===== config.mk =====
export PLATFORM = ihp-sg13g2
export DESIGN_NAME = spi_master_controller
export DESIGN_NICKNAME = d
export VERILOG_FILES = /design/src/rtl/spi_master_controller.sv
export SDC_FILE = /design/constraint.sdc
export NUM_CORES = 1
export LEC_CHECK = 0
export BUFFER_PORTS_ARGS = -buffer_cell sg13g2_buf_2
export CORE_MARGIN = 30
export CORE_UTILIZATION = 50
export CTS_CLUSTER_SIZE = 7
export DETAILED_ROUTE_END_ITERATION = 12
export GPL_ROUTABILITY_DRIVEN = 0
export MAX_ROUTING_LAYER = Metal4
export PLACE_DENSITY = 0.75
export SLEW_MARGIN = 0
export SYNTH_ARGS = -nofsm -noshare
export SYNTH_HDL_FRONTEND = slang
export SYNTH_SLANG_ARGS = --single-unit

===== constraint.sdc =====
create_clock -name clk -period 0.9 [get_ports clk]
set_input_delay 0.045 -clock clk [delete_from_list [all_inputs] [get_ports clk]]
set_output_delay 0.045 -clock clk [all_outputs]
set_load 0.005 [all_outputs]

===== src/rtl/spi_master_controller.sv =====
// SPI master, mode 0 (CPOL=0, CPHA=0), LSB-first, full duplex.
// One parallel word is accepted over a valid/ready handshake, shifted out on
// mosi while miso is captured, and the received word is returned with a
// single-cycle rxValid pulse. Every FSM state lasts CLK_DIV clk cycles.
module spi_master_controller #(
  parameter int WIDTH   = 8,
  parameter int CLK_DIV = 5
) (
  input  logic             clk,
  input  logic             resetN,
  input  logic [WIDTH-1:0] txData,
  input  logic             txValid,
  output logic             txReady,
  output logic [WIDTH-1:0] rxData,
  output logic             rxValid,
  output logic             busy,
  output logic             sclk,
  output logic             csN,
  output logic             mosi,
  input  logic             miso
);

  localparam int DIV_W = (CLK_DIV > 1) ? $clog2(CLK_DIV) : 1;
  localparam int BIT_W = $clog2(WIDTH + 1);
  localparam logic [DIV_W-1:0] DIV_LAST = DIV_W'(CLK_DIV - 1);
  localparam logic [BIT_W-1:0] BIT_LAST = BIT_W'(WIDTH);

  typedef enum logic [2:0] {
    IDLE,
    SETUP,
    HIGH,
    LOW,
    GAP
  } state_e;

  state_e           state_q, state_d;
  logic [DIV_W-1:0] div_q, div_d;
  logic [BIT_W-1:0] bit_cnt_q, bit_cnt_d;
  logic [WIDTH-1:0] tx_shift_q, tx_shift_d;
  logic [WIDTH-1:0] rx_shift_q, rx_shift_d;
  logic [WIDTH-1:0] rx_data_q, rx_data_d;
  logic             rx_valid_q, rx_valid_d;
  logic             sclk_q, sclk_d;
  logic             csn_q, csn_d;

  logic div_done;
  logic tx_ready;
  logic accept;

  // The last GAP cycle already counts as ready so that a held txValid starts
  // the next frame with csN high for exactly CLK_DIV cycles.
  assign div_done = (div_q == DIV_LAST);
  assign tx_ready = (state_q == IDLE) || ((state_q == GAP) && div_done);
  assign accept   = txValid && tx_ready;

  // Next-state, divider, counters and shift registers for one frame.
  always_comb begin
    state_d    = state_q;
    div_d      = div_done ? '0 : div_q + 1'b1;
    bit_cnt_d  = bit_cnt_q;
    tx_shift_d = tx_shift_q;
    rx_shift_d = rx_shift_q;
    rx_data_d  = rx_data_q;
    rx_valid_d = 1'b0;
    case (state_q)
      IDLE: begin
        div_d = '0;
        if (accept) begin
          state_d    = SETUP;
          tx_shift_d = txData;
          bit_cnt_d  = '0;
        end
      end
      SETUP: begin
        if (div_done) begin
          state_d    = HIGH;
          rx_shift_d = {miso, rx_shift_q[WIDTH-1:1]};
          bit_cnt_d  = bit_cnt_q + 1'b1;
        end
      end
      HIGH: begin
        // Zeros fill from the top, so mosi reads 0 once the last bit is gone.
        if (div_done) begin
          state_d    = LOW;
          tx_shift_d = {1'b0, tx_shift_q[WIDTH-1:1]};
        end
      end
      LOW: begin
        if (div_done) begin
          if (bit_cnt_q == BIT_LAST) begin
            state_d    = GAP;
            rx_data_d  = rx_shift_q;
            rx_valid_d = 1'b1;
          end else begin
            state_d    = HIGH;
            rx_shift_d = {miso, rx_shift_q[WIDTH-1:1]};
            bit_cnt_d  = bit_cnt_q + 1'b1;
          end
        end
      end
      GAP: begin
        if (div_done) begin
          if (accept) begin
            state_d    = SETUP;
            tx_shift_d = txData;
            bit_cnt_d  = '0;
          end else begin
            state_d = IDLE;
          end
        end
      end
      default: begin
        state_d = IDLE;
      end
    endcase
    sclk_d = (state_d == HIGH);
    csn_d  = !((state_d == SETUP) || (state_d == HIGH) || (state_d == LOW));
  end

  // FSM state register.
  always_ff @(posedge clk or negedge resetN) begin
    if (!resetN) begin
      state_q <= IDLE;
    end else begin
      state_q <= state_d;
    end
  end

  // Datapath and registered serial outputs; reset aborts any frame in flight.
  always_ff @(posedge clk or negedge resetN) begin
    if (!resetN) begin
      div_q      <= '0;
      bit_cnt_q  <= '0;
      tx_shift_q <= '0;
      rx_shift_q <= '0;
      rx_data_q  <= '0;
      rx_valid_q <= 1'b0;
      sclk_q     <= 1'b0;
      csn_q      <= 1'b1;
    end else begin
      div_q      <= div_d;
      bit_cnt_q  <= bit_cnt_d;
      tx_shift_q <= tx_shift_d;
      rx_shift_q <= rx_shift_d;
      rx_data_q  <= rx_data_d;
      rx_valid_q <= rx_valid_d;
      sclk_q     <= sclk_d;
      csn_q      <= csn_d;
    end
  end

  assign txReady = tx_ready;
  assign busy    = !tx_ready;
  assign sclk    = sclk_q;
  assign csN     = csn_q;
  assign mosi    = tx_shift_q[0];
  assign rxData  = rx_data_q;
  assign rxValid = rx_valid_q;

endmodule


==> results of run 1 <==
-- Yosys cell counts (all sizes together) --
| cell | n |
|---|---|
| and3 | 1 |
| mux2 | 30 |
| nor4 | 1 |
| a22oi | 1 |
| xnor2 | 1 |
| o21ai | 9 |
| buf | 3 |
| nand3 | 6 |
| inv | 6 |
| nor3 | 4 |
| nand2 | 5 |
| a21oi | 4 |
| or2 | 1 |
| nand2b | 8 |
| or3 | 1 |
| nor2 | 10 |
| or4 | 1 |
| dfrbpq | 37 |
| nor2b | 1 |
-- stage by stage --
step	power (W)	worst slack, ps	cells	TNS [ps]
finish	0.003083	-181.2	217	-4673
global route	0.003166	-221.2	217	-6315
CTS	0.003104	-131.9	217	-3197
detailed placement	0.002300	-139.6	189	-2282
global placement	0.002296	-95.05	189	-1250
floorplan	0.002247	-68.51	130	-531.0
-- worst min path at each step --
stage,start,endpoint,depth (start not counted)
after global routing,miso,rx_shift_q[7],2
after CTS,txData[7],tx_shift_q[7],3
final,txData[7],tx_shift_q[7],3
after global placement,txData[7],tx_shift_q[7],3
after detailed placement,txData[7],tx_shift_q[7],3
after floorplan,resetN,bit_cnt_q[1],0
-- state kept, by name (all words and copies together), names as in the netlist --
name,count
rxData,8
rx_shift_q,8
tx_shift_q,8
bit_cnt_q,4
div_q,3
state_q,3
csN,1
rxValid,1
sclk,1
-- power by group through the flow --
stage | Combinational, W | Sequential [W] | Clock [W]
6_report | 0.0000640 | 0.00221 | 0.000808
3_3_place_gp | 0.0000619 | 0.00223 | 0
5_1_grt | 0.0000706 | 0.00221 | 0.000886
3_5_place_dp | 0.0000648 | 0.00224 | 0
2_1_floorplan | 0.0000134 | 0.00223 | 0
4_1_cts | 0.0000654 | 0.00221 | 0.000829
-- cells by family after synthesis --
kind of cell | synth area share
XOR/XNOR | 0.004935
flip-flops | 0.6163
AO/OA/AOI/OAI | 0.04379
AND/OR/NAND/NOR | 0.1246
multiplexers | 0.1851
buffers and inverters | 0.02529
-- area by class of cell --
type | instances | area [um2] | share of cell area
flip-flops and latches | 37 | 1818 | 0.4803
multi-input cells | 84 | 1092 | 0.2886
repair buffers | 74 | 664.1 | 0.1755
clock inverters | 3 | 16.33 | 0.004314
inverters | 6 | 34.47 | 0.009108
clock buffers | 13 | 159.7 | 0.04219
-- critical path: cells and delay by family (launching register included) --
| family | cells | cell delay, ps |
|---|---|---|
| AND/OR/NAND/NOR | 1 | 110 |
| buffers and inverters | 2 | 230 |
| AO/OA/AOI/OAI | 4 | 430 |
| flip-flops | 1 | 190 |
-- repair_timing --
action	CTS	global route
gates resized for setup	4	7
endpoints found under the setup margin	35	36
setup buffers	14	1
endpoints found under the hold margin	0	0
pin swaps	9	6
-- metal layers --
layer | GRT usage | wire length [um] | up-vias
Metal1 | - | - | 653
Metal2 | 0.1173 | 3244 | 573
Metal3 | 0.05604 | 2025 | 30
Metal4 | 0 | 110 | 0
Metal5 | - | 0 | -
==> results_dict.tcl, run 1 <==
set metrics [dict create \
    fin_worst_skew_ps 6.846 \
    critical_path.slowest_cell "dfrbpq_2" \
    combPwrFrac 0.021 \
    setup_ws_ps -181.2 \
    synth_fp_nets 142 \
    cp.arrival_ps 1190 \
    io_pins 26 \
    grt_use_total 0.05761 \
    synthDistinctLibCells 23 \
    status "finished with violations" \
    rows 20 \
    path_max_fanout 5 \
    period_share 1.201 \
    failed_checks "setup timing" \
    cp_slowest_stage_delay_ps 190 \
    taps 0 \
    min_period_ps 1081 \
    switching_share 0.1369 \
    clk_latency_ps 220 \
    cp-endpoint "bit_cnt_q[1]" \
    nNetsFinal 224 \
    vdd.ir_drop.worst_mv 3.417 \
    crit_path_start "div_q[0]" \
    yosys_warnings 1 \
    synth_top_area_cell "dfrbpq_1" \
    r2r_start "div_q[0]" \
    crit_chain "nand2b_2 -> o21ai_1 -> buf_2 -> a22oi_1 -> buf_1 -> o21ai_1 -> o21ai_1" \
    cts.htree.levels 3 \
    initial_core_util 0.5097 \
    grt_pass1_wl_mm 8.380 \
    ant_nets 0 \
    maxCapViolCount 0 \
    r2r-end "bit_cnt_q[1]" \
    overflow 0 \
    hold_violations 0 \
    critical_path_class "flip-flop to flip-flop" \
    wl_per_cell_um 24.79 \
    first_pass_iters 4 \
    fmax_mhz 924.9 \
    hold_buffers 0 \
    cts_tree "done" \
    start_kind "flip-flop" \
    drc 0 \
    layout_common_cells "buf_1 (43), dfrbpq_1 (34), mux2_1 (30), buf_2 (30), buf_4 (10)" \
    synth_area_leaders "dfrbpq_1 (62%), mux2_1 (19%), o21ai_1 (2.8%)" \
    slew_headroom 0.9222 \
    drive_gt1_frac 0.2811 \
    hp-class "input pin to flip-flop" \
    hpwl_mm 3.953 \
    switchingPower_w 0.0004219 \
    end_kind "flip-flop" \
    core_area_um2 5770 \
    crit_top_cell "o21ai_1" \
    wl_mm 5.379 \
    synth_top_area_frac 0.6163 \
    final_common_cell "buf_1" \
    synth_area_um2 2941 \
    reg2reg_depth 7 \
    ys_ff_latch 37 \
    p_clk_frac 0.262 \
    root_buffer "buf_4" \
    dr.first_iter.drc_count 86 \
    netlist_instances 130 \
    area_growth_pct 28.69 \
    drv_fanout 0 \
    finish.utilization 0.6560 \
    die_x_um 136.7 \
    numCtsBuffers 9 \
    internal_power_w 0.002661 \
    antenna_found_initial 0 \
    grt_pass1_vias 1341 \
    regToRegSetupSlack_ps -180 \
    portBuffers 25 \
    nFillCells 269 \
    final_area_um2 3785 \
    vias_per_cell 5.788 \
    required_ps 1010 \
    place_area_um2 3484 \
    grt_max_degree 9 \
    die_y_um 136.7 \
    slew_violations 0 \
    timing.hold.ws_ps 12.13 \
    cts.reportedPaths.clkPinSlew_ps 40 \
    p_per_area_nw_per_um2 814.5 \
    clockBufferDepth 2 \
    cts.sinks 37 \
    power_leakage_nw 151.3 \
    synth.yosys.seq_area_share 0.6163 \
    grt_setup_unrepaired "yes" \
    seq_power_share 0.717 \
    setup_viol 36 \
    syn_area_per_cell_um2 22.62 \
    vias 1256 \
    worst_pin_slew_ps 195.1 \
    antenna_cells 0 \
    die_area_um2 18690 \
]
Power figures use the tool's default switching activity.
==> inputs of run 2 (changes only) <==
==> constraint.sdc (replaced) <==
create_clock -name clk -period 0.9 [get_ports clk]
set_input_delay 0.09 -clock clk [delete_from_list [all_inputs] [get_ports clk]]
set_output_delay 0.09 -clock clk [all_outputs]
set_load 0.005 [all_outputs]
==> run 2 against run 1 <==
The run still ends with setup timing unresolved. Worst setup slack gained 38 ps. Critical endpoint is now bit_cnt_q[3]. Largest cell class unchanged. Utilization shrank 0.79 points. Highest routed layer unchanged. Maximum frequency grew 3.6%. Critical path type unchanged.
==> results_dict.tcl, run 2 (same netlist as run 1, synthesis figures left out) <==
set metrics [dict create \
    grt_pass1_vias 1278 \
    power_w 0.003088 \
    vias_per_cell 5.649 \
    dp.cells 189 \
    area_growth_pct 27.14 \
    core_area_um2 5770 \
    first_pass_iters 4 \
    vdd.ir_drop.worst_mv 3.272 \
    regToRegSetupSlack_ps -140 \
    multi_input_area_um2 1085 \
    slew_violations 0 \
    cp.arrival_ps 1150 \
    slew_headroom 0.9148 \
    start_kind "flip-flop" \
    clk_latency_ps 220 \
    place_area_um2 3485 \
    period_share 1.159 \
    initial_core_util 0.5097 \
    drive_gt1_frac 0.2654 \
    crit_family "simple AND/OR/NAND/NOR gates" \
    critical_path.slowest_cell "or4_1" \
    hold_buffers 0 \
    reg2reg_depth 6 \
    vias 1192 \
    ant_nets 0 \
    rows 20 \
    numCtsBuffers 9 \
    cts_tree "done" \
    taps 0 \
    crit_chain "nand2b_2 -> buf_2 -> nor3_2 -> a22oi_1 -> or4_1 -> nand3_1" \
    required_ps 1000 \
    r2r-end "bit_cnt_q[3]" \
    final_common_cell "buf_1" \
    wl_mm 4.996 \
    nNetsFinal 218 \
    drv_fanout 0 \
    path_max_fanout 5 \
    end_kind "flip-flop" \
    cp_slowest_stage_delay_ps 210 \
    fmax_mhz 958.5 \
    wl_per_cell_um 23.68 \
    hold_start "txData[7]" \
    regArea_um2 1818 \
    antenna_cells 0 \
    setup_viol 35 \
    critical_path_class "flip-flop to flip-flop" \
    timing.hold.ws_ps 41.23 \
    die_y_um 136.7 \
    fin_worst_skew_ps 5.216 \
    whs_endpoint "tx_shift_q[7]" \
    min_period_ps 1043 \
    failed_checks "setup timing" \
    io_pins 26 \
    hold_violations 0 \
    p_per_area_nw_per_um2 825.7 \
    antenna_found_initial 0 \
    portBuffers 25 \
    worst_pin_slew_ps 213.7 \
    cts.reportedPaths.clkPinSlew_ps 40 \
    cts.sinks 37 \
    overflow 0 \
    nFillCells 275 \
    setup_ws_ps -143.3 \
    cts.htree.levels 3 \
    power_leakage_nw 152.9 \
    fin_cells 211 \
    status "finished with violations" \
    drc 0 \
    root_buffer "buf_4" \
    grt_max_degree 9 \
    clockBufferDepth 2 \
    whs_path_depth 3 \
    layout_common_cells "buf_1 (38), dfrbpq_1 (34), mux2_1 (30), buf_2 (29)" \
    dr.first_iter.drc_count 46 \
    hpwl_mm 3.843 \
    hp-class "input pin to flip-flop" \
    maxCapViolCount 0 \
    worst-path-buf-inv 1 \
    final_area_um2 3739 \
    grt_setup_unrepaired "yes" \
    die_area_um2 18690 \
    r2r_start "div_q[0]" \
    die_x_um 136.7 \
    grt_pass1_wl_mm 7.956 \
    grt_use_total 0.05462 \
]
-- run 2: cell types whose count changed in the layout (fill, tap and decap cells not counted), sizes merged --
| cell | delta |
|---|---|
| buf | -6 |
-- run 2: what timing repair did --
action / CTS / global route
setup buffers: 8 / 0
setup endpoints to repair: 35 / 36
cloned: 0 / 0
pin swaps: 5 / 2
resized for setup: 5 / 1
-- run 2: routing by layer --
metal | routed length, um | track usage
Metal2 | 2920 | 0.1051
Metal3 | 2007 | 0.05779
Metal4 | 68 | 0
Metal5 | 0 | -
-- run 2: where the power goes --
| part | switching [W] | internal [W] | total (W) |
|---|---|---|---|
| Clock | 0.000386 | 0.000426 | 0.000812 |
| Combinational | 0.0000310 | 0.0000336 | 0.0000646 |
| Sequential | 0.00000912 | 0.00220 | 0.00221 |
-- run 2: worst register-to-register path, stage by stage (launching register included) --
cell and delay, ps:
dfrbpq_2 180, nand2b_2 100, buf_2 90, nor3_2 120, a22oi_1 170, or4_1 210, nand3_1 50
-- run 2: worst max path at each step --
stage | start | end | cells past startpoint
after global placement | bit_cnt_q[0] | rxData[4] | 5
after CTS | div_q[0] | rxData[7] | 6
after detailed placement | bit_cnt_q[0] | rxData[4] | 5
final | div_q[0] | bit_cnt_q[3] | 6
after global routing | bit_cnt_q[0] | rxData[2] | 5
after floorplan | div_q[0] | tx_shift_q[0] | 5
-- run 2: per-stage QoR --
step	worst slack, ps	TNS [ps]	utilization
after floorplan	-68.51	-531.0	-
after global placement	-91.85	-1229	0.6041
after detailed placement	-111.9	-2026	0.6041
after CTS	-125.9	-2867	0.6478
after global routing	-201.5	-5361	0.6481
final	-143.3	-3065	0.6481
-- run 2: area by class of cell --
class / instances / area share
Inverter: 6 / 0.008734
Multi-Input combinational cell: 84 / 0.2901
Timing Repair Buffer: 68 / 0.1679
Clock inverter: 3 / 0.004367
Sequential cell: 37 / 0.4862
Clock buffer: 13 / 0.04270
==> inputs of run 3 (changes only) <==
--- a/config.mk
+++ b/config.mk
@@ -13,6 +13,7 @@
 export GPL_ROUTABILITY_DRIVEN = 0
 export MAX_ROUTING_LAYER = Metal4
 export PLACE_DENSITY = 0.75
+export SKIP_CTS_REPAIR_TIMING = 1
 export SLEW_MARGIN = 0
 export SYNTH_ARGS = -nofsm -noshare
 export SYNTH_HDL_FRONTEND = slang
==> run 3 against run 2 <==
The flow still finishes with violations (setup timing). Sequential power barely moved. Non-clock buffer count is the same. Final cell count unchanged. First-iteration DRC count grew 46%. Sequential share of layout area fell by 0.30 points. Clock skew barely moved. Critical endpoint is now busy. Largest cell class unchanged. Highest routed layer unchanged.
==> results_dict.tcl, run 3 (same netlist as run 1, synthesis figures left out) <==
set metrics [dict create \
    vias_per_cell 5.607 \
    root_buffer "buf_4" \
    p_per_area_nw_per_um2 819.8 \
    setup_viol 33 \
    grt_max_degree 9 \
    core_area_um2 5770 \
    multi_input_area_um2 1100 \
    final_common_cell "buf_1" \
    totalNegativeSetupSlack_ps -2024 \
    drv_fanout 0 \
    clk_latency_ps 220 \
    hold_violations 0 \
    nNetsFinal 218 \
    initial_core_util 0.5097 \
    min_period_ps 1098 \
    cts_tree "done" \
    nFillCells 267 \
    vias 1183 \
    fmax_mhz 910.3 \
    grt_pass1_vias 1244 \
    path_max_fanout 4 \
    layout_common_cells "buf_1 (38), dfrbpq_1 (34), mux2_1 (30), buf_2 (28), buf_4 (10)" \
    antenna_found_initial 0 \
    clockBufferDepth 2 \
    critical_path.slowest_cell "dfrbpq_2" \
    wl_mm 4.979 \
    drc 0 \
    dr.first_iter.drc_count 67 \
    die_y_um 136.7 \
    end_kind "output port" \
    die_area_um2 18690 \
    power_w 0.003085 \
    wl_per_cell_um 23.60 \
    antenna_cells 0 \
    power_leakage_nw 152.9 \
    finish.utilization 0.6522 \
    gr-usage-metal2 0.1044 \
    vdd.ir_drop.worst_mv 6.397 \
    slew_headroom 0.9149 \
    fin_worst_skew_ps 4.846 \
    dp.cells 189 \
    required_ps 810 \
    worst_pin_slew_ps 213.5 \
    hpwl_mm 3.843 \
    io_pins 26 \
    die_x_um 136.7 \
    fin_cells 211 \
    grt_use_total 0.05370 \
    area_growth_pct 27.95 \
    regArea_um2 1818 \
    rows 20 \
    failed_checks "setup timing" \
    crit_chain "nand2b_2 -> o21ai_1 -> nor2b_2 -> buf_2 -> inv_2 -> buf_2" \
    overflow 0 \
    cp.arrival_ps 1010 \
    setup_ws_ps -198.5 \
    slew_violations 0 \
    grt_setup_unrepaired "yes" \
    grt-busiest-layer "Metal2" \
    dp_slack_ps -111.9 \
    cts.htree.levels 3 \
    period_share 1.221 \
    first_pass_iters 4 \
    cp_slowest_stage_delay_ps 180 \
    start_kind "flip-flop" \
    cts.sinks 37 \
    numCtsBuffers 9 \
    crit_family "simple AND/OR/NAND/NOR gates" \
    use_metal4 0 \
    worst-path-buf-inv 3 \
    crit_top_cell "buf_2" \
    metal3_usage 0.05604 \
    taps 0 \
    portBuffers 25 \
    drive_gt1_frac 0.2891 \
    hp-class "input pin to flip-flop" \
    ant_nets 0 \
    maxCapViolCount 0 \
    grt_pass1_wl_mm 7.812 \
    critical_path_class "flip-flop to output port" \
    cts.reportedPaths.clkPinSlew_ps 40 \
    status "finished with violations" \
]
[run 3: path summary, 6_finish.rpt]
kind | to | slack [ps] | depth (start not counted) | start
min in group asynchronous | state_q[1] | 110 | 1 | resetN
min | tx_shift_q[7] | 40 | 3 | txData[7]
min reg2reg | tx_shift_q[7] | 300 | 2 | tx_shift_q[7]
max in group asynchronous | rxData[2] | 500 | 2 | resetN
max | busy | -200 | 6 | div_q[0]
max reg2reg | bit_cnt_q[1] | -120 | 7 | div_q[0]
[run 3: stage by stage]
stage          instance area (um2)  hold WS, ps
5_1_grt                       3763        40.60
3_3_place_gp                  3485        272.9
4_1_cts                       3661        33.33
6_report                      3763        41.62
2_1_floorplan                 2967        187.0
3_5_place_dp                  3485        271.5
[run 3: where the power goes]
| part | internal, W | total (W) | switching, W |
|---|---|---|---|
| sequential | 0.00220 | 0.00221 | 0.00000897 |
| combinational | 0.0000336 | 0.0000648 | 0.0000312 |
| clock | 0.000426 | 0.000809 | 0.000383 |
| total | 0.00266 | 0.00308 | 0.000423 |
[run 3: metal layers]
metal	wire length, um	vias up
Metal5	0	-
Metal4	62	0
Metal3	2044	18
Metal2	2873	522
Metal1	-	643
[run 3: final cells by class]
cell class | instances | share of cell area
clock buffers | 13 | 0.04243
clock inverters | 3 | 0.004339
inverters | 6 | 0.009643
multi-input cells | 84 | 0.2922
flip-flops and latches | 37 | 0.4831
repair buffers | 68 | 0.1683
[run 3: tightest hold or removal path, stage by stage]
cell and delay [ps]:
buf_2 60, nand3_1 40, o21ai_1 40
